The PDK used here is IHP SG13G2 with a modified .lib file: the timing, capacitance and power values were changed, while the .lef, .gds and wire RC files are unchanged. All results below are for the modified .lib, and differ from what the original PDK gives.

File: src/rtl/capture_scheduler_if.sv
// ---------------------------------------------------------------------------
// capture_scheduler_if
// Record output port of capture_scheduler.
//
// Handshake: the master presents a record on cap_valid/cap_ch/cap_val/cap_ovr.
// A record moves when cap_valid && cap_ready are both high at a rising clock
// edge. While cap_valid is high and cap_ready is low, the master holds every
// payload field stable. cap_ready may be high or low at any time, including
// when cap_valid is low. cap_valid does not depend on cap_ready in the same
// cycle.
//
// Signals
//   cap_valid  master -> slave  record valid
//   cap_ready  slave  -> master consumer accepts the record
//   cap_ch     master -> slave  channel that produced the record
//   cap_val    master -> slave  timestamp of the record
//   cap_ovr    master -> slave  channel dropped at least one edge while pending
// ---------------------------------------------------------------------------
interface capture_scheduler_if #(
  parameter int NCH = 4,
  parameter int CW  = 8
);
  localparam int CHW = (NCH > 1) ? $clog2(NCH) : 1;

  logic           cap_valid;
  logic           cap_ready;
  logic [CHW-1:0] cap_ch;
  logic [CW-1:0]  cap_val;
  logic           cap_ovr;

  modport master (
    output cap_valid,
    output cap_ch,
    output cap_val,
    output cap_ovr,
    input  cap_ready
  );

  modport slave (
    input  cap_valid,
    input  cap_ch,
    input  cap_val,
    input  cap_ovr,
    output cap_ready
  );
endinterface

File: src/rtl/capture_scheduler.sv
// ---------------------------------------------------------------------------
// capture_scheduler
// Multi-channel input-capture controller. A shared prescaled timebase
// timestamps selected edges on NCH asynchronous inputs. Each channel keeps one
// pending record; a round-robin scheduler drains records through a single
// valid/ready output register and sets per-channel interrupt flags.
//
// Optional feature macro: CAPTURE_FILTER_EN
//   defined   : per-channel glitch filter after the synchronizer; the filtered
//               level only follows the input after FILT_LEN consecutive equal
//               samples, and edges are detected on the filtered level.
//   undefined : no filter logic, FILT_LEN has no effect.
//
// Ports
//   clk            system clock, all logic on posedge
//   rst_n          asynchronous active-low reset
//   sig_i          asynchronous capture inputs, one per channel
//   en_i           per-channel enable
//   edge_sel_i     per channel 2 bits: 00 off, 01 rise, 10 fall, 11 both
//   ps_div_i       timebase advances every ps_div_i+1 clocks
//   tb_clr_i       synchronous clear of timebase and prescaler
//   timebase_o     current timebase value
//   cap            record output port (capture_scheduler_if.master)
//   int_flag_o     per-channel capture interrupt flag
//   int_clr_i      write-1-to-clear pulses for int_flag_o
//   dbg_rr_ptr_o   round-robin pointer (scheduler state)
//   dbg_pending_o  per-channel pending bits (channel state)
// ---------------------------------------------------------------------------
module capture_scheduler #(
  parameter int NCH      = 4,
  parameter int CW       = 8,
  parameter int PSW      = 4,
  parameter int FILT_LEN = 3
) (
  input  logic                  clk,
  input  logic                  rst_n,
  input  logic [NCH-1:0]        sig_i,
  input  logic [NCH-1:0]        en_i,
  input  logic [2*NCH-1:0]      edge_sel_i,
  input  logic [PSW-1:0]        ps_div_i,
  input  logic                  tb_clr_i,
  output logic [CW-1:0]         timebase_o,
  capture_scheduler_if.master   cap,
  output logic [NCH-1:0]        int_flag_o,
  input  logic [NCH-1:0]        int_clr_i,
  output logic [((NCH > 1) ? $clog2(NCH) : 1)-1:0] dbg_rr_ptr_o,
  output logic [NCH-1:0]        dbg_pending_o
);

  localparam int CHW = (NCH > 1) ? $clog2(NCH) : 1;

  // -------------------------------------------------------------------------
  // Timebase and prescaler
  // -------------------------------------------------------------------------
  logic [PSW-1:0] ps_cnt_q, ps_cnt_d;
  logic [CW-1:0]  tb_q, tb_d;

  always_comb begin
    ps_cnt_d = ps_cnt_q + PSW'(1);
    tb_d     = tb_q;
    if (tb_clr_i) begin
      // Clear wins over a coincident increment.
      ps_cnt_d = '0;
      tb_d     = '0;
    end else if (ps_cnt_q == ps_div_i) begin
      ps_cnt_d = '0;
      tb_d     = tb_q + CW'(1);
    end
  end

  always_ff @(posedge clk or negedge rst_n) begin
    if (!rst_n) begin
      ps_cnt_q <= '0;
      tb_q     <= '0;
    end else begin
      ps_cnt_q <= ps_cnt_d;
      tb_q     <= tb_d;
    end
  end

  assign timebase_o = tb_q;

  // -------------------------------------------------------------------------
  // Input path: two-flop synchronizer, optional filter, history flop
  // -------------------------------------------------------------------------
  logic [NCH-1:0] sync1_q, sync2_q, hist_q;
  logic [NCH-1:0] lvl;  // level used for edge detection

`ifdef CAPTURE_FILTER_EN
  localparam int FCW = (FILT_LEN > 1) ? $clog2(FILT_LEN + 1) : 1;

  logic [NCH-1:0] filt_q, filt_d;
  logic [FCW-1:0] fcnt_q [NCH];
  logic [FCW-1:0] fcnt_d [NCH];

  // fcnt counts how many consecutive samples have disagreed with the filtered
  // level; the FILT_LEN-th disagreeing sample flips the filtered level.
  always_comb begin
    filt_d = filt_q;
    for (int i = 0; i < NCH; i++) begin
      fcnt_d[i] = '0;
      if (sync2_q[i] != filt_q[i]) begin
        if (fcnt_q[i] == FCW'(FILT_LEN - 1)) begin
          filt_d[i] = sync2_q[i];
        end else begin
          fcnt_d[i] = fcnt_q[i] + FCW'(1);
        end
      end
    end
  end

  always_ff @(posedge clk or negedge rst_n) begin
    if (!rst_n) begin
      filt_q <= '0;
      for (int i = 0; i < NCH; i++) begin
        fcnt_q[i] <= '0;
      end
    end else begin
      filt_q <= filt_d;
      for (int i = 0; i < NCH; i++) begin
        fcnt_q[i] <= fcnt_d[i];
      end
    end
  end

  assign lvl = filt_q;
`else
  // Filter length has no meaning without the filter; the empty block keeps
  // the parameter referenced in this build.
  if (FILT_LEN < 0) begin : g_no_filter
  end

  assign lvl = sync2_q;
`endif

  always_ff @(posedge clk or negedge rst_n) begin
    if (!rst_n) begin
      sync1_q <= '0;
      sync2_q <= '0;
      hist_q  <= '0;
    end else begin
      sync1_q <= sig_i;
      sync2_q <= sync1_q;
      // History always tracks the level, even for disabled channels, so a
      // re-enabled channel never sees a stale edge.
      hist_q  <= lvl;
    end
  end

  // Qualified edge events: the level differs from history and the direction
  // is selected for an enabled channel.
  logic [NCH-1:0] edge_hit;

  always_comb begin
    edge_hit = '0;
    for (int i = 0; i < NCH; i++) begin
      edge_hit[i] = en_i[i] &
                    (( lvl[i] & ~hist_q[i] & edge_sel_i[2*i])   |
                     (~lvl[i] &  hist_q[i] & edge_sel_i[2*i+1]));
    end
  end

  // -------------------------------------------------------------------------
  // Round-robin pick among pending, enabled channels
  // -------------------------------------------------------------------------
  logic [NCH-1:0] pending_q, pending_d;
  logic [NCH-1:0] ovr_q, ovr_d;
  logic [CW-1:0]  stamp_q [NCH];
  logic [CW-1:0]  stamp_d [NCH];
  logic [CHW-1:0] rr_q, rr_d;
  logic [NCH-1:0] eligible;
  logic           found;
  logic [CHW-1:0] pick;
  logic [CHW:0]   scan;

  // A channel whose enable dropped is skipped even before its pending bit
  // clears, so its record can never be issued.
  assign eligible = pending_q & en_i;

  always_comb begin
    found = 1'b0;
    pick  = '0;
    scan  = '0;
    for (int k = 0; k < NCH; k++) begin
      scan = {1'b0, rr_q} + (CHW+1)'(k);
      if (scan >= (CHW+1)'(NCH)) begin
        scan = scan - (CHW+1)'(NCH);
      end
      if (!found && eligible[scan[CHW-1:0]]) begin
        found = 1'b1;
        pick  = scan[CHW-1:0];
      end
    end
  end

  // -------------------------------------------------------------------------
  // Output register and interrupt flags
  // -------------------------------------------------------------------------
  logic           cv_q, cv_d;
  logic [CHW-1:0] ch_q, ch_d;
  logic [CW-1:0]  val_q, val_d;
  logic           co_q, co_d;
  logic           load;
  logic [NCH-1:0] pop_vec;
  logic [NCH-1:0] int_flag_q, int_flag_d;

  // The register is free when empty or when its record is taken this cycle.
  assign load = !cv_q || cap.cap_ready;

  always_comb begin
    cv_d    = cv_q;
    ch_d    = ch_q;
    val_d   = val_q;
    co_d    = co_q;
    rr_d    = rr_q;
    pop_vec = '0;
    if (load) begin
      cv_d = found;
      if (found) begin
        ch_d          = pick;
        val_d         = stamp_q[pick];
        co_d          = ovr_q[pick];
        pop_vec[pick] = 1'b1;
        rr_d          = (pick == CHW'(NCH - 1)) ? '0 : pick + CHW'(1);
      end
    end
  end

  // A set from a load beats a coincident clear.
  assign int_flag_d = (int_flag_q & ~int_clr_i) | pop_vec;

  // -------------------------------------------------------------------------
  // Per-channel pending record
  // -------------------------------------------------------------------------
  always_comb begin
    pending_d = pending_q;
    ovr_d     = ovr_q;
    for (int i = 0; i < NCH; i++) begin
      stamp_d[i] = stamp_q[i];
      if (!en_i[i]) begin
        pending_d[i] = 1'b0;
        ovr_d[i]     = 1'b0;
      end else if (edge_hit[i]) begin
        if (!pending_q[i] || pop_vec[i]) begin
          // Slot free, or being emptied this cycle: start a fresh record.
          pending_d[i] = 1'b1;
          stamp_d[i]   = tb_q;
          ovr_d[i]     = 1'b0;
        end else begin
          // First stamp is kept; remember that an edge was lost.
          ovr_d[i] = 1'b1;
        end
      end else if (pop_vec[i]) begin
        pending_d[i] = 1'b0;
      end
    end
  end

  always_ff @(posedge clk or negedge rst_n) begin
    if (!rst_n) begin
      pending_q  <= '0;
      ovr_q      <= '0;
      rr_q       <= '0;
      cv_q       <= 1'b0;
      ch_q       <= '0;
      val_q      <= '0;
      co_q       <= 1'b0;
      int_flag_q <= '0;
      for (int i = 0; i < NCH; i++) begin
        stamp_q[i] <= '0;
      end
    end else begin
      pending_q  <= pending_d;
      ovr_q      <= ovr_d;
      rr_q       <= rr_d;
      cv_q       <= cv_d;
      ch_q       <= ch_d;
      val_q      <= val_d;
      co_q       <= co_d;
      int_flag_q <= int_flag_d;
      for (int i = 0; i < NCH; i++) begin
        stamp_q[i] <= stamp_d[i];
      end
    end
  end

  assign cap.cap_valid  = cv_q;
  assign cap.cap_ch     = ch_q;
  assign cap.cap_val    = val_q;
  assign cap.cap_ovr    = co_q;
  assign int_flag_o     = int_flag_q;
  assign dbg_rr_ptr_o   = rr_q;
  assign dbg_pending_o  = pending_q;

endmodule
File: src/flat_wrapper.sv
// flat-port wrapper written by rule: the top's interface ports become plain ports
module capture_scheduler_flat 
#(
  parameter int NCH      = 4,
  parameter int CW       = 8,
  parameter int PSW      = 4,
  parameter int FILT_LEN = 3
)
  (clk, rst_n, sig_i, en_i, edge_sel_i, ps_div_i, tb_clr_i, timebase_o, int_flag_o, int_clr_i, dbg_rr_ptr_o, dbg_pending_o, cap_cap_valid, cap_cap_ch, cap_cap_val, cap_cap_ovr, cap_cap_ready);
  capture_scheduler_if #(.NCH(NCH), .CW(CW)) cap_i ();
  input  logic clk;
  input  logic rst_n;
  input  logic [NCH-1:0] sig_i;
  input  logic [NCH-1:0] en_i;
  input  logic [2*NCH-1:0] edge_sel_i;
  input  logic [PSW-1:0] ps_div_i;
  input  logic tb_clr_i;
  output logic [CW-1:0] timebase_o;
  output logic [NCH-1:0] int_flag_o;
  input  logic [NCH-1:0] int_clr_i;
  output logic [((NCH > 1) ? $clog2(NCH) : 1)-1:0] dbg_rr_ptr_o;
  output logic [NCH-1:0] dbg_pending_o;
  output wire logic [$bits(cap_i.cap_valid)-1:0] cap_cap_valid;
  output wire logic [$bits(cap_i.cap_ch)-1:0] cap_cap_ch;
  output wire logic [$bits(cap_i.cap_val)-1:0] cap_cap_val;
  output wire logic [$bits(cap_i.cap_ovr)-1:0] cap_cap_ovr;
  input wire logic [$bits(cap_i.cap_ready)-1:0] cap_cap_ready;
  assign cap_cap_valid = cap_i.cap_valid;
  assign cap_cap_ch = cap_i.cap_ch;
  assign cap_cap_val = cap_i.cap_val;
  assign cap_cap_ovr = cap_i.cap_ovr;
  assign cap_i.cap_ready = cap_cap_ready;
  capture_scheduler #(.NCH(NCH), .CW(CW), .PSW(PSW), .FILT_LEN(FILT_LEN)) u_core (.clk(clk), .rst_n(rst_n), .sig_i(sig_i), .en_i(en_i), .edge_sel_i(edge_sel_i), .ps_div_i(ps_div_i), .tb_clr_i(tb_clr_i), .timebase_o(timebase_o), .cap(cap_i), .int_flag_o(int_flag_o), .int_clr_i(int_clr_i), .dbg_rr_ptr_o(dbg_rr_ptr_o), .dbg_pending_o(dbg_pending_o));
endmodule
File: config.mk
export PLATFORM = ihp-sg13g2
export DESIGN_NAME = capture_scheduler_flat
export DESIGN_NICKNAME = d
export VERILOG_FILES = /design/src/rtl/capture_scheduler_if.sv /design/src/rtl/capture_scheduler.sv /design/src/flat_wrapper.sv
export SDC_FILE = /design/constraint.sdc
export NUM_CORES = 1
export LEC_CHECK = 0
export BUFFER_PORTS_ARGS = -buffer_cell sg13g2_buf_2
export CAP_MARGIN = 5
export CORE_UTILIZATION = 60
export CTS_CLUSTER_SIZE = 7
export DETAILED_ROUTE_END_ITERATION = 6
export LIB_FILES = /design/modified/sg13g2_stdcell_typ_1p20V_25C.lib
export PLACE_DENSITY = 0.86
export SETUP_SLACK_MARGIN = 0.3
export SLEW_MARGIN = 30
export SYNTH_ARGS = -nofsm -noshare
export SYNTH_HDL_FRONTEND = slang
export SYNTH_SLANG_ARGS = --single-unit
File: constraint.sdc
create_clock -name clk -period 2.5 [get_ports clk]
set_clock_uncertainty 0.15 [all_clocks]
set_input_delay 0.25 -clock clk [delete_from_list [all_inputs] [get_ports clk]]
set_output_delay 0.25 -clock clk [all_outputs]
set_load 0.01 [all_outputs]
File: ihp-sg13g2_excerpts/config.mk
# Some lines of ihp-sg13g2/config.mk
# A value set with ?= is a default, which the design's own settings replace.
export DONT_USE_CELLS += \
sg13g2_lgcp_1 \
sg13g2_sighold \
sg13g2_slgcp_1 \
sg13g2_dfrbp_2
export IO_PLACER_V ?= Metal2
export IO_PLACER_H ?= Metal3
export CORE_MARGIN ?= 17.5
export PLACE_DENSITY ?= 0.65
export MIN_ROUTING_LAYER    ?= Metal2
export MAX_ROUTING_LAYER    ?= Metal5
File: ihp-sg13g2_excerpts/tech.lef
# Some lines of ihp-sg13g2/lef/sg13g2_tech.lef
LAYER Metal2
  TYPE ROUTING ;
  DIRECTION VERTICAL ;
  PITCH 0.48 ;
  WIDTH 0.20 ;
END Metal2
LAYER Metal3
  TYPE ROUTING ;
  DIRECTION HORIZONTAL ;
  PITCH 0.42 ;
  WIDTH 0.20 ;
END Metal3
LAYER Metal4
  TYPE ROUTING ;
  DIRECTION VERTICAL ;
  PITCH 0.48 ;
  WIDTH 0.20 ;
END Metal4
LAYER Metal5
  TYPE ROUTING ;
  DIRECTION HORIZONTAL ;
  PITCH 0.42 ;
  WIDTH 0.20 ;
END Metal5
# Some lines of ihp-sg13g2/lef/sg13g2_stdcell.lef
SITE CoreSite
  CLASS CORE ;
  SIZE 0.48 BY 3.78 ;
END CoreSite
File: ihp-sg13g2_excerpts/setRC.tcl
# Some lines of ihp-sg13g2/setRC.tcl
# kohm/um and pF/um, for estimates until the routed wires are extracted.
set_layer_rc -layer Metal2 -resistance 2.53519E-03 -capacitance 1.69121E-04
set_layer_rc -layer Metal3 -resistance 1.54329E-03 -capacitance 1.82832E-04
set_layer_rc -layer Metal4 -resistance 6.31424E-04 -capacitance 1.66454E-04
set_layer_rc -layer Metal5 -resistance 6.84051E-04 -capacitance 8.57431E-05
set_wire_rc -signal -resistance 2.07259E-03 -capacitance 1.73072E-04
set_wire_rc -clock -resistance 2.48603E-03 -capacitance 1.44812E-04
File: ihp-sg13g2_excerpts/modified/cells.lib
/* modified .lib (not the original values) */
/* Excerpt of the modified library that the flow read. It holds, for a selection of cell families,
   the type with the most instances after synthesis (run 1). It also covers part of the worst setup
   path after layout (run 1). Delay tables are given for some arcs of that path, cut to the rows and
   columns near its slews and loads. Of an arc's conditions, only those that set its delay on the
   path are kept. The other tables are samples, cut to their first index points. Everything else is
   left out. */
/* /design/modified/sg13g2_stdcell_typ_1p20V_25C.lib (modified) */
library (sg13g2_stdcell_typ_1p20V_25C) {
  delay_model : table_lookup;
  capacitive_load_unit (1,pf);
  leakage_power_unit : "1pW";
  time_unit : "1ns";
  voltage_unit : "1V";
  nom_voltage : 1.2;
  power_lut_template (POWER_7x7ds1) {
    variable_1 : input_transition_time;
    variable_2 : total_output_net_capacitance;
  }
  lu_table_template (TIMING_DELAY_7x7ds1) {
    variable_1 : input_net_transition;
    variable_2 : total_output_net_capacitance;
  }
  power_lut_template (passive_POWER_7x1ds1) {
    variable_1 : input_transition_time;
  }
  cell (sg13g2_a22oi_1) {
    area : 10.8486;
    cell_leakage_power : 97.2055;
    pin (Y) {
      direction : "output";
      function : "!((A1*A2)+(B1*B2))";
      timing () {
        related_pin : "B2";
        timing_sense : negative_unate;
        timing_type : combinational;
        when : "(A1 * !A2)";
        cell_fall (TIMING_DELAY_7x7ds1) {
          index_1 ("0.0186, 0.0966, 0.174");
          index_2 ("0.001, 0.0234");
          values ( \
            "0.0221457, 0.0822451", \
            "0.0383042, 0.109068", \
            "0.0474744, 0.132177" \
          );
        }
      }
    }
    pin (A1) {
      direction : "input";
      capacitance : 0.00316568;
    }
    pin (A2) {
      direction : "input";
      capacitance : 0.0031576;
    }
    pin (B1) {
      direction : "input";
      capacitance : 0.00309863;
    }
    pin (B2) {
      direction : "input";
      capacitance : 0.0030757;
    }
  }
  cell (sg13g2_and2_1) {
    area : 9.072;
    cell_leakage_power : 111.464;
    pin (X) {
      direction : "output";
      function : "(A*B)";
      timing () {
        related_pin : "A";
        timing_sense : positive_unate;
        timing_type : combinational;
        cell_rise (TIMING_DELAY_7x7ds1) {
          index_1 ("0.0186, 0.0966");
          index_2 ("0.001, 0.0234");
          values ( \
            "0.0510491, 0.104013", \
            "0.0758351, 0.129549" \
          );
        }
      }
    }
    pin (A) {
      direction : "input";
      capacitance : 0.0019832;
    }
    pin (B) {
      direction : "input";
      capacitance : 0.00197817;
    }
  }
  cell (sg13g2_buf_1) {
    area : 7.2576;
    cell_leakage_power : 126.865;
    pin (X) {
      direction : "output";
      function : "A";
    }
    pin (A) {
      direction : "input";
      capacitance : 0.00165227;
    }
  }
  cell (sg13g2_buf_2) {
    area : 9.072;
    pin (X) {
      direction : "output";
      function : "A";
      timing () {
        related_pin : "A";
        timing_sense : positive_unate;
        timing_type : combinational;
        cell_rise (TIMING_DELAY_7x7ds1) {
          index_1 ("0.0186, 0.0966");
          index_2 ("0.001, 0.0468, 0.078");
          values ( \
            "0.0527042, 0.11863, 0.159769", \
            "0.0878979, 0.15484, 0.195934" \
          );
        }
      }
    }
    pin (A) {
      direction : "input";
      capacitance : 0.00191206;
    }
  }
  cell (sg13g2_dfrbpq_1) {
    area : 48.9888;
    cell_leakage_power : 306.31;
    pin (Q) {
      direction : "output";
      function : "IQ";
      timing () {
        related_pin : "CLK";
        timing_sense : non_unate;
        timing_type : rising_edge;
        cell_rise (TIMING_DELAY_7x7ds1) {
          index_1 ("0.0186, 0.0966, 0.174");
          index_2 ("0.001, 0.0234");
          values ( \
            "0.0937872, 0.132934", \
            "0.11633, 0.155821", \
            "0.131731, 0.17115" \
          );
        }
      }
    }
    pin (CLK) {
      direction : "input";
      capacitance : 0.00249271;
      internal_power () {
        rise_power (passive_POWER_7x1ds1) {
          index_1 ("0.0186, 0.0966, 0.174");
          values ( \
            "0.0183377, 0.0176964, 0.0177403" \
          );
        }
      }
    }
    pin (D) {
      direction : "input";
      capacitance : 0.00127766;
    }
    pin (RESET_B) {
      direction : "input";
      capacitance : 0.00457799;
    }
    ff (IQ,IQN) {
      clear : "RESET_B'";
      clocked_on : "CLK";
      next_state : "D";
    }
  }
  cell (sg13g2_inv_1) {
    area : 5.4432;
    cell_leakage_power : 71.8236;
    pin (Y) {
      direction : "output";
      function : "!(A)";
      timing () {
        related_pin : "A";
        timing_sense : negative_unate;
        timing_type : combinational;
        cell_rise (TIMING_DELAY_7x7ds1) {
          index_1 ("0.0186, 0.0966");
          index_2 ("0.001, 0.0234");
          values ( \
            "0.0164518, 0.0679175", \
            "0.0318667, 0.101903" \
          );
        }
      }
    }
    pin (A) {
      direction : "input";
      capacitance : 0.00229396;
    }
  }
  cell (sg13g2_mux2_1) {
    area : 18.144;
    cell_leakage_power : 150.267;
    pin (X) {
      direction : "output";
      function : "(!S*A0)+(S*A1)";
      timing () {
        related_pin : "A0";
        timing_sense : positive_unate;
        timing_type : combinational;
        cell_rise (TIMING_DELAY_7x7ds1) {
          index_1 ("0.0186, 0.0966, 0.174");
          index_2 ("0.001, 0.0234");
          values ( \
            "0.0443246, 0.0839456", \
            "0.0642493, 0.104057", \
            "0.0778078, 0.118117" \
          );
        }
      }
      internal_power () {
        related_pin : "S";
        rise_power (POWER_7x7ds1) {
          index_1 ("0.0186, 0.0966, 0.174");
          index_2 ("0.001, 0.0234");
          values ( \
            "0.0111644, 0.0116326", \
            "0.0110521, 0.0114965", \
            "0.0110137, 0.011371" \
          );
        }
      }
    }
    pin (A0) {
      direction : "input";
      capacitance : 0.00255811;
    }
    pin (A1) {
      direction : "input";
      capacitance : 0.00265384;
    }
    pin (S) {
      direction : "input";
      capacitance : 0.00464629;
    }
  }
  cell (sg13g2_nand2_1) {
    area : 7.2576;
    cell_leakage_power : 103.994;
    pin (Y) {
      direction : "output";
      function : "!(A*B)";
      internal_power () {
        related_pin : "B";
        rise_power (POWER_7x7ds1) {
          index_1 ("0.0186, 0.0966");
          index_2 ("0.001, 0.0234");
          values ( \
            "0.00316495, 0.00340433", \
            "0.00291743, 0.00318346" \
          );
        }
      }
    }
    pin (A) {
      direction : "input";
      capacitance : 0.00242418;
    }
    pin (B) {
      direction : "input";
      capacitance : 0.00250162;
    }
  }
  cell (sg13g2_nand3_1) {
    area : 9.072;
    pin (Y) {
      direction : "output";
      function : "!(A*B*C)";
      timing () {
        related_pin : "C";
        timing_sense : negative_unate;
        timing_type : combinational;
        cell_fall (TIMING_DELAY_7x7ds1) {
          index_1 ("0.0186, 0.0966");
          index_2 ("0.001, 0.0234");
          values ( \
            "0.0565796, 0.190588", \
            "0.082064, 0.221525" \
          );
        }
      }
    }
    pin (A) {
      direction : "input";
      capacitance : 0.00241901;
    }
    pin (B) {
      direction : "input";
      capacitance : 0.00252797;
    }
    pin (C) {
      direction : "input";
      capacitance : 0.0025025;
    }
  }
  cell (sg13g2_nor2_1) {
    area : 7.2576;
    cell_leakage_power : 55.5587;
    pin (Y) {
      direction : "output";
      function : "!(A+B)";
      timing () {
        related_pin : "B";
        timing_sense : negative_unate;
        timing_type : combinational;
        cell_fall (TIMING_DELAY_7x7ds1) {
          index_1 ("0.174, 0.3294");
          index_2 ("0.001, 0.0234");
          values ( \
            "0.0523619, 0.147991", \
            "0.0661144, 0.197337" \
          );
        }
      }
    }
    pin (A) {
      direction : "input";
      capacitance : 0.00301027;
    }
    pin (B) {
      direction : "input";
      capacitance : 0.00288987;
    }
  }
  cell (sg13g2_o21ai_1) {
    area : 9.072;
    cell_leakage_power : 122.841;
    pin (Y) {
      direction : "output";
      function : "!((A1+A2)*B1)";
      timing () {
        related_pin : "A1";
        timing_sense : negative_unate;
        timing_type : combinational;
        cell_rise (TIMING_DELAY_7x7ds1) {
          index_1 ("0.0186, 0.0966");
          index_2 ("0.001, 0.0234");
          values ( \
            "0.0407733, 0.136412", \
            "0.0581625, 0.15618" \
          );
        }
      }
    }
    pin (A1) {
      direction : "input";
      capacitance : 0.00333783;
    }
    pin (A2) {
      direction : "input";
      capacitance : 0.00330719;
    }
    pin (B1) {
      direction : "input";
      capacitance : 0.00317753;
    }
  }
  cell (sg13g2_or3_1) {
    area : 12.7008;
    cell_leakage_power : 110.95;
    pin (X) {
      direction : "output";
      function : "(A+B+C)";
      timing () {
        related_pin : "A";
        timing_sense : positive_unate;
        timing_type : combinational;
        cell_rise (TIMING_DELAY_7x7ds1) {
          index_1 ("0.0186, 0.0966, 0.174");
          index_2 ("0.001, 0.0234, 0.039");
          values ( \
            "0.050354, 0.103114, 0.137207", \
            "0.0822448, 0.135312, 0.169375", \
            "0.103926, 0.157845, 0.191878" \
          );
        }
      }
    }
    pin (A) {
      direction : "input";
      capacitance : 0.00238669;
    }
    pin (B) {
      direction : "input";
      capacitance : 0.00232542;
    }
    pin (C) {
      direction : "input";
      capacitance : 0.00221083;
    }
  }
  cell (sg13g2_xnor2_1) {
    area : 14.5152;
    cell_leakage_power : 186.976;
    pin (Y) {
      direction : "output";
      function : "!(A^B)";
      timing () {
        related_pin : "A";
        timing_sense : non_unate;
        timing_type : combinational;
        cell_rise (TIMING_DELAY_7x7ds1) {
          index_1 ("0.0186, 0.0966, 0.174");
          index_2 ("0.001, 0.0234, 0.039");
          values ( \
            "0.0375333, 0.128626, 0.190679", \
            "0.0565371, 0.150822, 0.213127", \
            "0.0683426, 0.169993, 0.232836" \
          );
        }
      }
    }
    pin (A) {
      direction : "input";
      capacitance : 0.00387904;
    }
    pin (B) {
      direction : "input";
      capacitance : 0.00351093;
    }
  }
}
(results with the modified .lib)
[The excerpt's cells in the synthesized netlist (run 1)]
Cells by type
  dfrbpq_1: number 82, area of all instances 4017.1 µm²
  mux2_1: number 42, area of all instances 762.0 µm²
  nand2_1: number 28, area of all instances 203.2 µm²
  nor2_1: number 16, area of all instances 116.1 µm²
  o21ai_1: number 14, area of all instances 127.0 µm²
  inv_1: number 11, area of all instances 59.9 µm²
  xnor2_1: number 10, area of all instances 145.2 µm²
  a22oi_1: number 9, area of all instances 97.6 µm²
  nand3_1: number 9, area of all instances 81.6 µm²
  buf_1: number 6, area of all instances 43.5 µm²
  and2_1: number 4, area of all instances 36.3 µm²
  buf_2: number 3, area of all instances 27.2 µm²
  or3_1: number 2, area of all instances 25.4 µm²
  other types (17): number 49, area of all instances 798.3 µm²
  all cells: number 285, area of all instances 6540.6 µm²

[Cell delays on the worst setup path of the routed design (run 1)]
Loads are pin plus wire capacitance. Wire resistance can move a delay away from a plain table lookup.
Start of the path
  path kind: input to register
  input arrival: 0.2500 ns
Arc by arc
  dlygate4sd3_1: pins A to X, edges rise to rise, input wire delay 0.0000 ns, input slew 0.0000 ns, fanout 1, load capacitance 0.0030 pF, arc delay 0.3216 ns
  buf_2: pins A to X, edges rise to rise, input wire delay 0.0000 ns, input slew 0.0323 ns, fanout 6, load capacitance 0.0228 pF, arc delay 0.0902 ns
  and2_1: pins A to X, edges rise to rise, input wire delay 0.0004 ns, input slew 0.0530 ns, fanout 4, load capacitance 0.0139 pF, arc delay 0.0926 ns
  nand3_1: pins C to Y, edges rise to fall, input wire delay 0.0001 ns, input slew 0.0520 ns, fanout 1, load capacitance 0.0073 pF, arc delay 0.1060 ns
  a22oi_1: pins A1 to Y, edges fall to rise, input wire delay 0.0001 ns, input slew 0.0863 ns, fanout 4, load capacitance 0.0189 pF, arc delay 0.1196 ns
  buf_1: pins A to X, edges rise to rise, input wire delay 0.0002 ns, input slew 0.1213 ns, fanout 8, load capacitance 0.0392 pF, arc delay 0.1878 ns
  buf_1: pins A to X, edges rise to rise, input wire delay 0.0003 ns, input slew 0.1550 ns, fanout 8, load capacitance 0.0620 pF, arc delay 0.2554 ns
  nor2_1: pins B to Y, edges rise to fall, input wire delay 0.0012 ns, input slew 0.2412 ns, fanout 3, load capacitance 0.0144 pF, arc delay 0.1248 ns
  a221oi_1: pins A2 to Y, edges fall to rise, input wire delay 0.0001 ns, input slew 0.0929 ns, fanout 1, load capacitance 0.0062 pF, arc delay 0.1244 ns
  a22oi_1: pins B2 to Y, edges rise to fall, input wire delay 0.0001 ns, input slew 0.0922 ns, fanout 1, load capacitance 0.0055 pF, arc delay 0.0514 ns
At the end point
  arrival time: 1.7264 ns
  required time: 2.5545 ns
  setup slack: 0.8281 ns

(results with the modified .lib)
==> results_dict.tcl, run 1 <==
set metrics [dict create \
    synth_mux_area_frac 0.151 \
    num_vias 2542 \
    max-slew-margin-rel 0.859 \
    grt_max_degree 17 \
    setup-violations-final 0 \
    rows 27 \
    fin_nets 417 \
    gpl.final_weighted_congestion 0.488 \
    syn_nets 313 \
    fin_setup_tns_ns 0 \
    outcome "complete, but fails checks" \
    firstDrtPassIters 4 \
    dieArea_mm2 0.0194 \
    routed_wl_um 11900 \
    grt_setup_unrepaired "no" \
    synthToLayoutAreaGrowth_pct 21.9 \
    cts_tree "built" \
    htree_levels 4 \
    grt-ovfl-total 0 \
    syn_area_per_cell_um2 23.0 \
    drv_fanout 1 \
    synth_comb_area_leader "multiplexers" \
    synthSimpleGateAreaFrac 0.108 \
    drtIter0Drc 215 \
    clock_latency_ns 0.28 \
    n_tap_cell 0 \
    violations "fanout limit" \
    post-cts-setup-buffers 0 \
    yosys-top-cells-area "dfrbpq_1, mux2_1, mux4_1" \
    ant_nets 0 \
    ys_seq_area_frac 0.614 \
    instances_no_fill 401 \
    cp-end-kind "flop" \
    drv_cap 0 \
    yosysWarnings 1 \
    worstPathRequired_ns 2.55 \
    slew_viol_final 0 \
    synthesis.instances 285 \
    post_drt_wl_per_cell_um 29.8 \
    pre_cts_ws_ns 0.963 \
    antenna_found_initial 0 \
    synth_compound_area_frac 0.0574 \
    io_pins 58 \
    hold_viol_final 0 \
    dp_hpwl_um 7970 \
    grt_pass1_vias 2773 \
    hold_path_class "flop to flop" \
    clk_pin_slew_ns 0.03 \
    cp-start-kind "primary input" \
    leakagePower_nw 223 \
    dpl.cell_count 350 \
    fp.dieW_um 139 \
    setup_slack_ns 0.828 \
    numClockSinks 82 \
    yosys.area.top_type_share 0.614 \
    cp_max_fo 8 \
    min_period_ns 1.67 \
    power_density_mw_per_mm2 651 \
    synthXorXnorAreaFrac 0.0355 \
    fin_crit_sh 0.669 \
    p_total_w 0.00519 \
    core_mm2 0.0106 \
    synth_seq_cells 82 \
    antenna_cells 0 \
    cts_root_buf "buf_4" \
    clock_path_buffers 2 \
    drc 0 \
    grt_pass1_wl_um 19100 \
    vias_per_cell 6.34 \
    cp.arrival_ns 1.73 \
    initial_core_util 0.618 \
    gr-usage-all-layers 0.0893 \
    worstMarginPinSlew_ns 0.354 \
    syn-cell-area_mm2 0.00654 \
    maxClockFrequency_mhz 598 \
    crit_type "primary input to flop" \
    yosysTopAreaCell "dfrbpq_1" \
    layout-drive-gt1-share 0.234 \
    vdd_drop_max_mv 5.38 \
    nFillCells 401 \
    post_synth_num_cell_types 30 \
    die_h_um 139 \
    port_buffers 57 \
    cts-buffers-inserted 17 \
]
where the power goes:
part           switching (W)  internal, W
combinational       0.000146     0.000260
sequential         0.0000459      0.00313
clock               0.000318      0.00130
logic make-up after synthesis:
kind of cell | count (synthesis)
mux | 48
xor+xnor | 16
flops | 82
buf+inv | 24
simple gates | 80
compound gates | 35
timing repair:
item                      CTS  global route
resized for setup           0             0
hold endpoints to repair   25             0
hold buffers               20             0
critical path, stage by stage:
cell and delay, ns:
dlygate4sd3_1 0.32, buf_2 0.09, and2_1 0.09, nand3_1 0.11, a22oi_1 0.12, buf_1 0.19, buf_1 0.26, nor2_1 0.12
a221oi_1 0.12, a22oi_1 0.05
cells in the final DEF, fill, tap and decap left out, drive strengths merged, types with 3 or more instances in the layout:
cell         netlist  final
nand3b             5      5
xor2               6      6
a21o               4      4
dlygate4sd3        0     20
mux2              42     42
a21oi              5      5
dfrbpq            82     82
xnor2             10     10
a221oi             3      3
inv               11     11
nand2             28     28
nor2              16     16
o21ai             14     14
a22oi              9      9
nor3               5      5
mux4               6      6
nand4              3      3
nand3              9      9
buf               13    109
nand2b             5      5
and2               4      4
cell type report:
class,count,area (um^2),area share
flip-flops and latches,82,4020,0.504
repair buffers,98,996,0.125
multi-input cells,179,2310,0.289
inverters,11,59.9,0.00751
clock buffers,31,595,0.0746
final timing paths:
path / from / end / slack (ns) / depth (start not counted)
setup / recovery: en_i[2] / u_core.cap.cap_ovr / 0.83 / 10
hold / removal: u_core.int_flag_o[2] / u_core.int_flag_o[2] / 0.03 / 2
setup reg to reg: u_core.dbg_pending_o[2] / u_core.cap.cap_ovr / 1.06 / 8
hold reg to reg: u_core.int_flag_o[2] / u_core.int_flag_o[2] / 0.03 / 2
max in group asynchronous: rst_n / u_core.stamp_q[30] / 1.16 / 6
min in group asynchronous: rst_n / u_core.ps_cnt_q[1] / 0.32 / 2
metal layers:
| layer | up-vias | wire length (um) | track usage |
|---|---|---|---|
| Metal3 | 81 | 4600 | 0.119 |
| Metal5 | - | 0 | 0 |
| Metal4 | 0 | 486 | 0.00336 |
| Metal2 | 1175 | 6850 | 0.253 |
| Metal1 | 1286 | - | - |
synth_stat cells (all sizes together):
master	count
a21o	4
nor4	1
mux2	42
nand3b	5
a21oi	5
or3	2
nor3	5
buf	13
xnor2	10
dfrbpq	82
nor2	16
nor2b	1
nand2	28
nand2b	5
a221oi	3
o21ai	14
mux4	6
nand4	3
nand3	9
or2	1
xor2	6
a22oi	9
inv	11
and2	4
stage by stage:
stage | cell area, um^2 | utilization | hold WS [ns]
3_5_place_dp | 7050 | 0.667 | -0.0409
6_report | 7980 | 0.754 | 0.0275
3_3_place_gp | 7050 | 0.667 | -0.0410
2_1_floorplan | 6540 | - | -0.0413
5_1_grt | 7980 | 0.754 | 0.00388
4_1_cts | 7980 | 0.754 | 0.00761
sequential cells by signal, indices dropped and copies added, names as in the netlist:
register / cells
u_core.cap.cap_ch: 2
u_core.cap.cap_ovr: 1
u_core.cap.cap_val: 8
u_core.cap.cap_valid: 1
u_core.dbg_pending_o: 4
u_core.dbg_rr_ptr_o: 2
u_core.hist_q: 4
u_core.int_flag_o: 4
u_core.lvl: 4
u_core.ovr_q: 4
u_core.ps_cnt_q: 4
u_core.stamp_q: 32
u_core.sync1_q: 4
u_core.timebase_o: 8
(Power assumes the default switching activity.)
==> inputs of run 2 (changes only) <==
- CORE_UTILIZATION: 60 -> 56
- PLACE_DENSITY: 0.86 -> 0.81
- clock period: 2.5 -> 1.7 ns (I/O delays scaled with it)
(results with the modified .lib)
==> run 2 against run 1 <==
  * The run still ends with fanout limit unresolved
  * Routed wire length is 7.2% higher
  * Clock power is 47% higher
  * Hold slack worse by 0.0037 ns
  * Non-clock buffer count is 24 higher
  * Setup slack worse by 0.53 ns
  * Highest routed layer unchanged
  * Combinational power is 63% higher
  * Critical path depth is 3 lower
==> results_dict.tcl, run 2 (synthesis results as in run 1) <==
set metrics [dict create \
    p_total_w 0.00770 \
    antenna_found_initial 0 \
    numClockSinks 82 \
    instances_no_fill 425 \
    fin_setup_tns_ns 0 \
    cp-start-kind "flop" \
    grt_pass1_wl_um 19500 \
    grt-ovfl-total 0 \
    gpl.final_weighted_congestion 0.489 \
    largest_reg_flops 32 \
    cts-buffers-inserted 17 \
    violations "fanout limit" \
    grt_max_degree 17 \
    power_density_mw_per_mm2 924 \
    port_buffers 57 \
    swShare 0.0976 \
    clock_path_buffers 2 \
    crit_type "flop to flop" \
    switchingPower_w 0.000751 \
    clk_pin_slew_ns 0.03 \
    drv_fanout 1 \
    regMostFlops "u_core.stamp_q" \
    num_vias 2697 \
    gr-usage-all-layers 0.0875 \
    final_common_cell "dfrbpq_1" \
    metal2Wirelength_um 7150 \
    vias_per_cell 6.35 \
    fp.dieW_um 143 \
    drtIter0Drc 258 \
    setup-violations-final 0 \
    hold_path_class "primary input to flop" \
    grt_setup_unrepaired "no" \
    die_h_um 143 \
    antenna_cells 0 \
    max-slew-margin-rel 0.867 \
    dp_hpwl_um 8160 \
    fin_crit_sh 0.824 \
    dieArea_mm2 0.0205 \
    pwr-share-clk 0.308 \
    cts_tree "built" \
    leakagePower_nw 261 \
    outcome "complete, but fails checks" \
    htree_levels 4 \
    n_tap_cell 0 \
    rows 28 \
    seq_power_share 0.606 \
    hold_viol_final 0 \
    slew_viol_final 0 \
    ant_nets 0 \
    cp-end-kind "flop" \
    drc 0 \
    routed_wl_um 12800 \
    layout-drive-gt1-share 0.235 \
    dr_wl_metal4_um 581 \
    min_period_ns 1.40 \
    worstMarginPinSlew_ns 0.334 \
    io_pins 58 \
    fin_nets 441 \
    drv_cap 0 \
    dpl.cell_count 351 \
    grt_pass1_vias 2774 \
    mostFrequentLayoutCells "dfrbpq_1, buf_2, mux2_1, dlygate4sd3_1, nand2_1" \
    cts_root_buf "buf_4" \
    internal_power_w 0.00694 \
    worstPathRequired_ns 1.76 \
    clock_latency_ns 0.28 \
    vdd_drop_max_mv 7.56 \
    core_mm2 0.0114 \
    post_drt_wl_per_cell_um 30.1 \
    cp.arrival_ns 1.46 \
    combPwrFrac 0.086 \
    cp_max_fo 8 \
    synthToLayoutAreaGrowth_pct 27.3 \
    wl_metal3_um 5080 \
    initial_core_util 0.575 \
    maxClockFrequency_mhz 714 \
    firstDrtPassIters 4 \
]
==> run 2: cell type report <==
type                       count  area (um^2)
sequential                    82         4020
fill                         435         3050
multi-input combinational    179         2320
timing repair buffer         122         1340
clock buffer                  31          595
inverter                      11         59.9
==> run 2: power by group through the flow <==
| stage | Combinational [W] | Sequential (W) | Clock (W) |
|---|---|---|---|
| after floorplan | 0.000312 | 0.00470 | 0 |
| after global placement | 0.000526 | 0.00470 | 0 |
| after detailed placement | 0.000537 | 0.00470 | 0 |
| after CTS | 0.000639 | 0.00466 | 0.00238 |
| after global routing | 0.000699 | 0.00467 | 0.00246 |
| final | 0.000661 | 0.00467 | 0.00237 |
==> run 2: worst max-delay path, cell delays in order, from the launching register on <==
cell	delay, ns
dfrbpq_1	0.15
nand3b_1	0.24
a21oi_2	0.10
nor3_1	0.06
buf_1	0.13
nor3_2	0.12
o21ai_1	0.04
dlygate4sd3_1	0.34
==> run 2: stage by stage <==
stage                     setup slack, ns  instance area (um^2)   util  hold WS (ns)
final                               0.299                  8330  0.732        0.0238
after global routing                0.218                  8330  0.732        0.0232
after CTS                           0.304                  8280  0.727       0.00875
after detailed placement            0.325                  7060  0.621       -0.0409
after global placement              0.414                  7060  0.621       -0.0410
after floorplan                     0.618                  6540      -       -0.0413
==> run 2: path summary, 6_finish.rpt <==
kind | cells after the start | slack, ns | start | end
hold reg to reg | 2 | 0.03 | u_core.int_flag_o[1] | u_core.int_flag_o[1]
hold / removal | 5 | 0.02 | edge_sel_i[5] | u_core.dbg_pending_o[2]
setup reg to reg | 7 | 0.30 | u_core.dbg_rr_ptr_o[1] | u_core.dbg_pending_o[0]
max in group asynchronous | 4 | 0.68 | rst_n | u_core.hist_q[0]
setup / recovery | 7 | 0.30 | u_core.dbg_rr_ptr_o[1] | u_core.dbg_pending_o[0]
min in group asynchronous | 2 | 0.25 | rst_n | u_core.stamp_q[24]
==> run 2: routing by layer <==
layer / GRT usage / part of all wire
Metal3: 0.123 / 0.40
Metal5: 0 / 0
Metal2: 0.240 / 0.56
Metal4: 0.00137 / 0.045
==> run 2: what timing repair did <==
action                                  CTS  global route
endpoints found under the setup margin    0            18
hold endpoints to repair                 32             0
gates resized for setup                   0             6
setup buffers                             0             5
hold buffers                             38             0
==> inputs of run 3 (changes only) <==
- clock period: 1.7 -> 1.3 ns (I/O delays scaled with it)
(results with the modified .lib)
==> run 3 against run 2 <==
  * The run still ends with fanout limit unresolved
  * Critical path depth up 1
  * Via count up 18%
  * Core utilization up 5.9 points
  * Critical path type unchanged
  * Highest routed layer is now Metal5
==> results_dict.tcl, run 3 (synthesis results as in run 1) <==
set metrics [dict create \
    outcome "complete, but fails checks" \
    violations "fanout limit" \
    cts_root_buf "buf_4" \
    fp.dieW_um 143 \
    p_total_w 0.0104 \
    crit_chain "buf_1 > nand3_1 > a21oi_2 > nor3_1 > or3_1 > a21oi_2 > buf_2 > mux2_1" \
    clock_path_buffers 2 \
    slowest_stage "or3_1" \
    clk_pin_slew_ns 0.03 \
    max-slew-margin-rel 0.880 \
    hold_path_class "flop to flop" \
    metal2Wirelength_um 8110 \
    fin_setup_tns_ns 0 \
    drv_fanout 1 \
    rows 28 \
    antenna_found_initial 0 \
    firstDrtPassIters 5 \
    io_pins 58 \
    grt_max_degree 17 \
    dp_hpwl_um 7810 \
    fin_crit_sh 0.943 \
    design_area_mm2 0.00900 \
    largest_reg_flops 32 \
    dr_wl_metal4_um 1810 \
    cp_max_fo 4 \
    place_area_mm2 0.00710 \
    fin_util 0.791 \
    critical_path.max_stage_delay_ns 0.16 \
    routed_wl_um 15600 \
    vias_per_cell 6.62 \
    setup_slack_ns 0.0737 \
    critPathBufInv 2 \
    numClockSinks 82 \
    initial_core_util 0.575 \
    cp.arrival_ns 1.29 \
    drc 0 \
    htree_levels 4 \
    min_period_ns 1.23 \
    drv_cap 0 \
    wl_metal3_um 5630 \
    crit_family "simple AND/OR/NAND/NOR gates" \
    cts_tree "built" \
    cts-buffers-inserted 17 \
    crit_path_frequent_cell "a21oi_2" \
    antenna_cells 0 \
    mostFrequentLayoutCells "buf_2, dfrbpq_1, buf_1, mux2_1, dlygate4sd3_1" \
    clock_latency_ns 0.29 \
    worstPathRequired_ns 1.36 \
    maxClockFrequency_mhz 815 \
    power_density_mw_per_mm2 1160 \
    core_mm2 0.0114 \
    cp-start-kind "flop" \
    hold_viol_final 0 \
    fin_nets 498 \
    port_buffers 57 \
    dieArea_mm2 0.0205 \
    synthToLayoutAreaGrowth_pct 37.7 \
    die_h_um 143 \
    gr-usage-all-layers 0.0955 \
    regMostFlops "u_core.stamp_q" \
    num_vias 3189 \
    grt_pass1_wl_um 20700 \
    cp-end-kind "flop" \
    pre_cts_ws_ns 0.0314 \
    crit_type "flop to flop" \
    grt-ovfl-total 0 \
    slew_viol_final 0 \
    post_drt_wl_per_cell_um 32.3 \
    vdd_drop_max_mv 12.4 \
    ant_nets 0 \
    grt_setup_unrepaired "yes" \
    grt_pass1_vias 2931 \
    nFillCells 383 \
    n_tap_cell 0 \
    worstMarginPinSlew_ns 0.301 \
    layout-drive-gt1-share 0.303 \
    drtIter0Drc 373 \
    leakagePower_nw 233 \
    gpl.final_weighted_congestion 0.471 \
    setup-violations-final 0 \
]
run 3: cell types whose count changed in the layout (fill, tap and decap cells not counted), sizes merged:
cell,previous run,this run
buf,115,172
dlygate4sd2,1,0
dlygate4sd3,37,38
run 3: repair_timing:
action                                  4_1_cts  5_1_grt
hold buffers                                 38        0
hold endpoints to repair                     44        0
setup buffers                                32       26
endpoints found under the setup margin       45       62
pin swaps                                    20       22
gates resized for setup                      17       38
run 3: power by group:
| group | total [W] | internal [W] | switching (W) |
|---|---|---|---|
| clock | 0.00314 | 0.00250 | 0.000645 |
| combinational | 0.00118 | 0.000809 | 0.000375 |
| sequential | 0.00610 | 0.00602 | 0.0000826 |
run 3: stage by stage:
stage / std cells / hold slack, ns
2_1_floorplan: 285 / -0.0413
3_3_place_gp: 355 / -0.0407
3_5_place_dp: 355 / -0.0409
4_1_cts: 456 / 0.0105
5_1_grt: 482 / 0.0260
6_report: 482 / 0.0243
run 3: final cells by class:
| cell class | instances | area [um^2] | share of cell area |
|---|---|---|---|
| multi-input combinational | 179 | 2360 | 0.263 |
| sequential | 82 | 4030 | 0.448 |
| timing repair buffer | 179 | 1950 | 0.217 |
| inverter | 11 | 59.9 | 0.00665 |
| clock buffer | 31 | 595 | 0.0661 |
run 3: worst paths after layout:
check / from / end / slack, ns / depth (start not counted)
setup / recovery: u_core.dbg_rr_ptr_o[1] / u_core.stamp_q[28] / 0.07 / 8
hold / removal: u_core.int_flag_o[2] / u_core.int_flag_o[2] / 0.02 / 2
hold reg to reg: u_core.int_flag_o[2] / u_core.int_flag_o[2] / 0.02 / 2
max in group asynchronous: rst_n / u_core.sync1_q[0] / 0.37 / 4
setup reg to reg: u_core.dbg_rr_ptr_o[1] / u_core.stamp_q[28] / 0.07 / 8
min in group asynchronous: rst_n / u_core.stamp_q[22] / 0.20 / 2
run 3: tightest hold or removal path, cell delays in order, from the launching register on:
cell and delay [ns]:
dfrbpq_1 0.10, inv_1 0.02, o21ai_1 0.03
run 3: routing by layer:
metal,vias up,part of all wire,global-route usage
Metal4,8,0.12,0.0151
Metal2,1500,0.52,0.254
Metal3,228,0.36,0.129
Metal1,1453,-,-
Metal5,-,0.0024,0
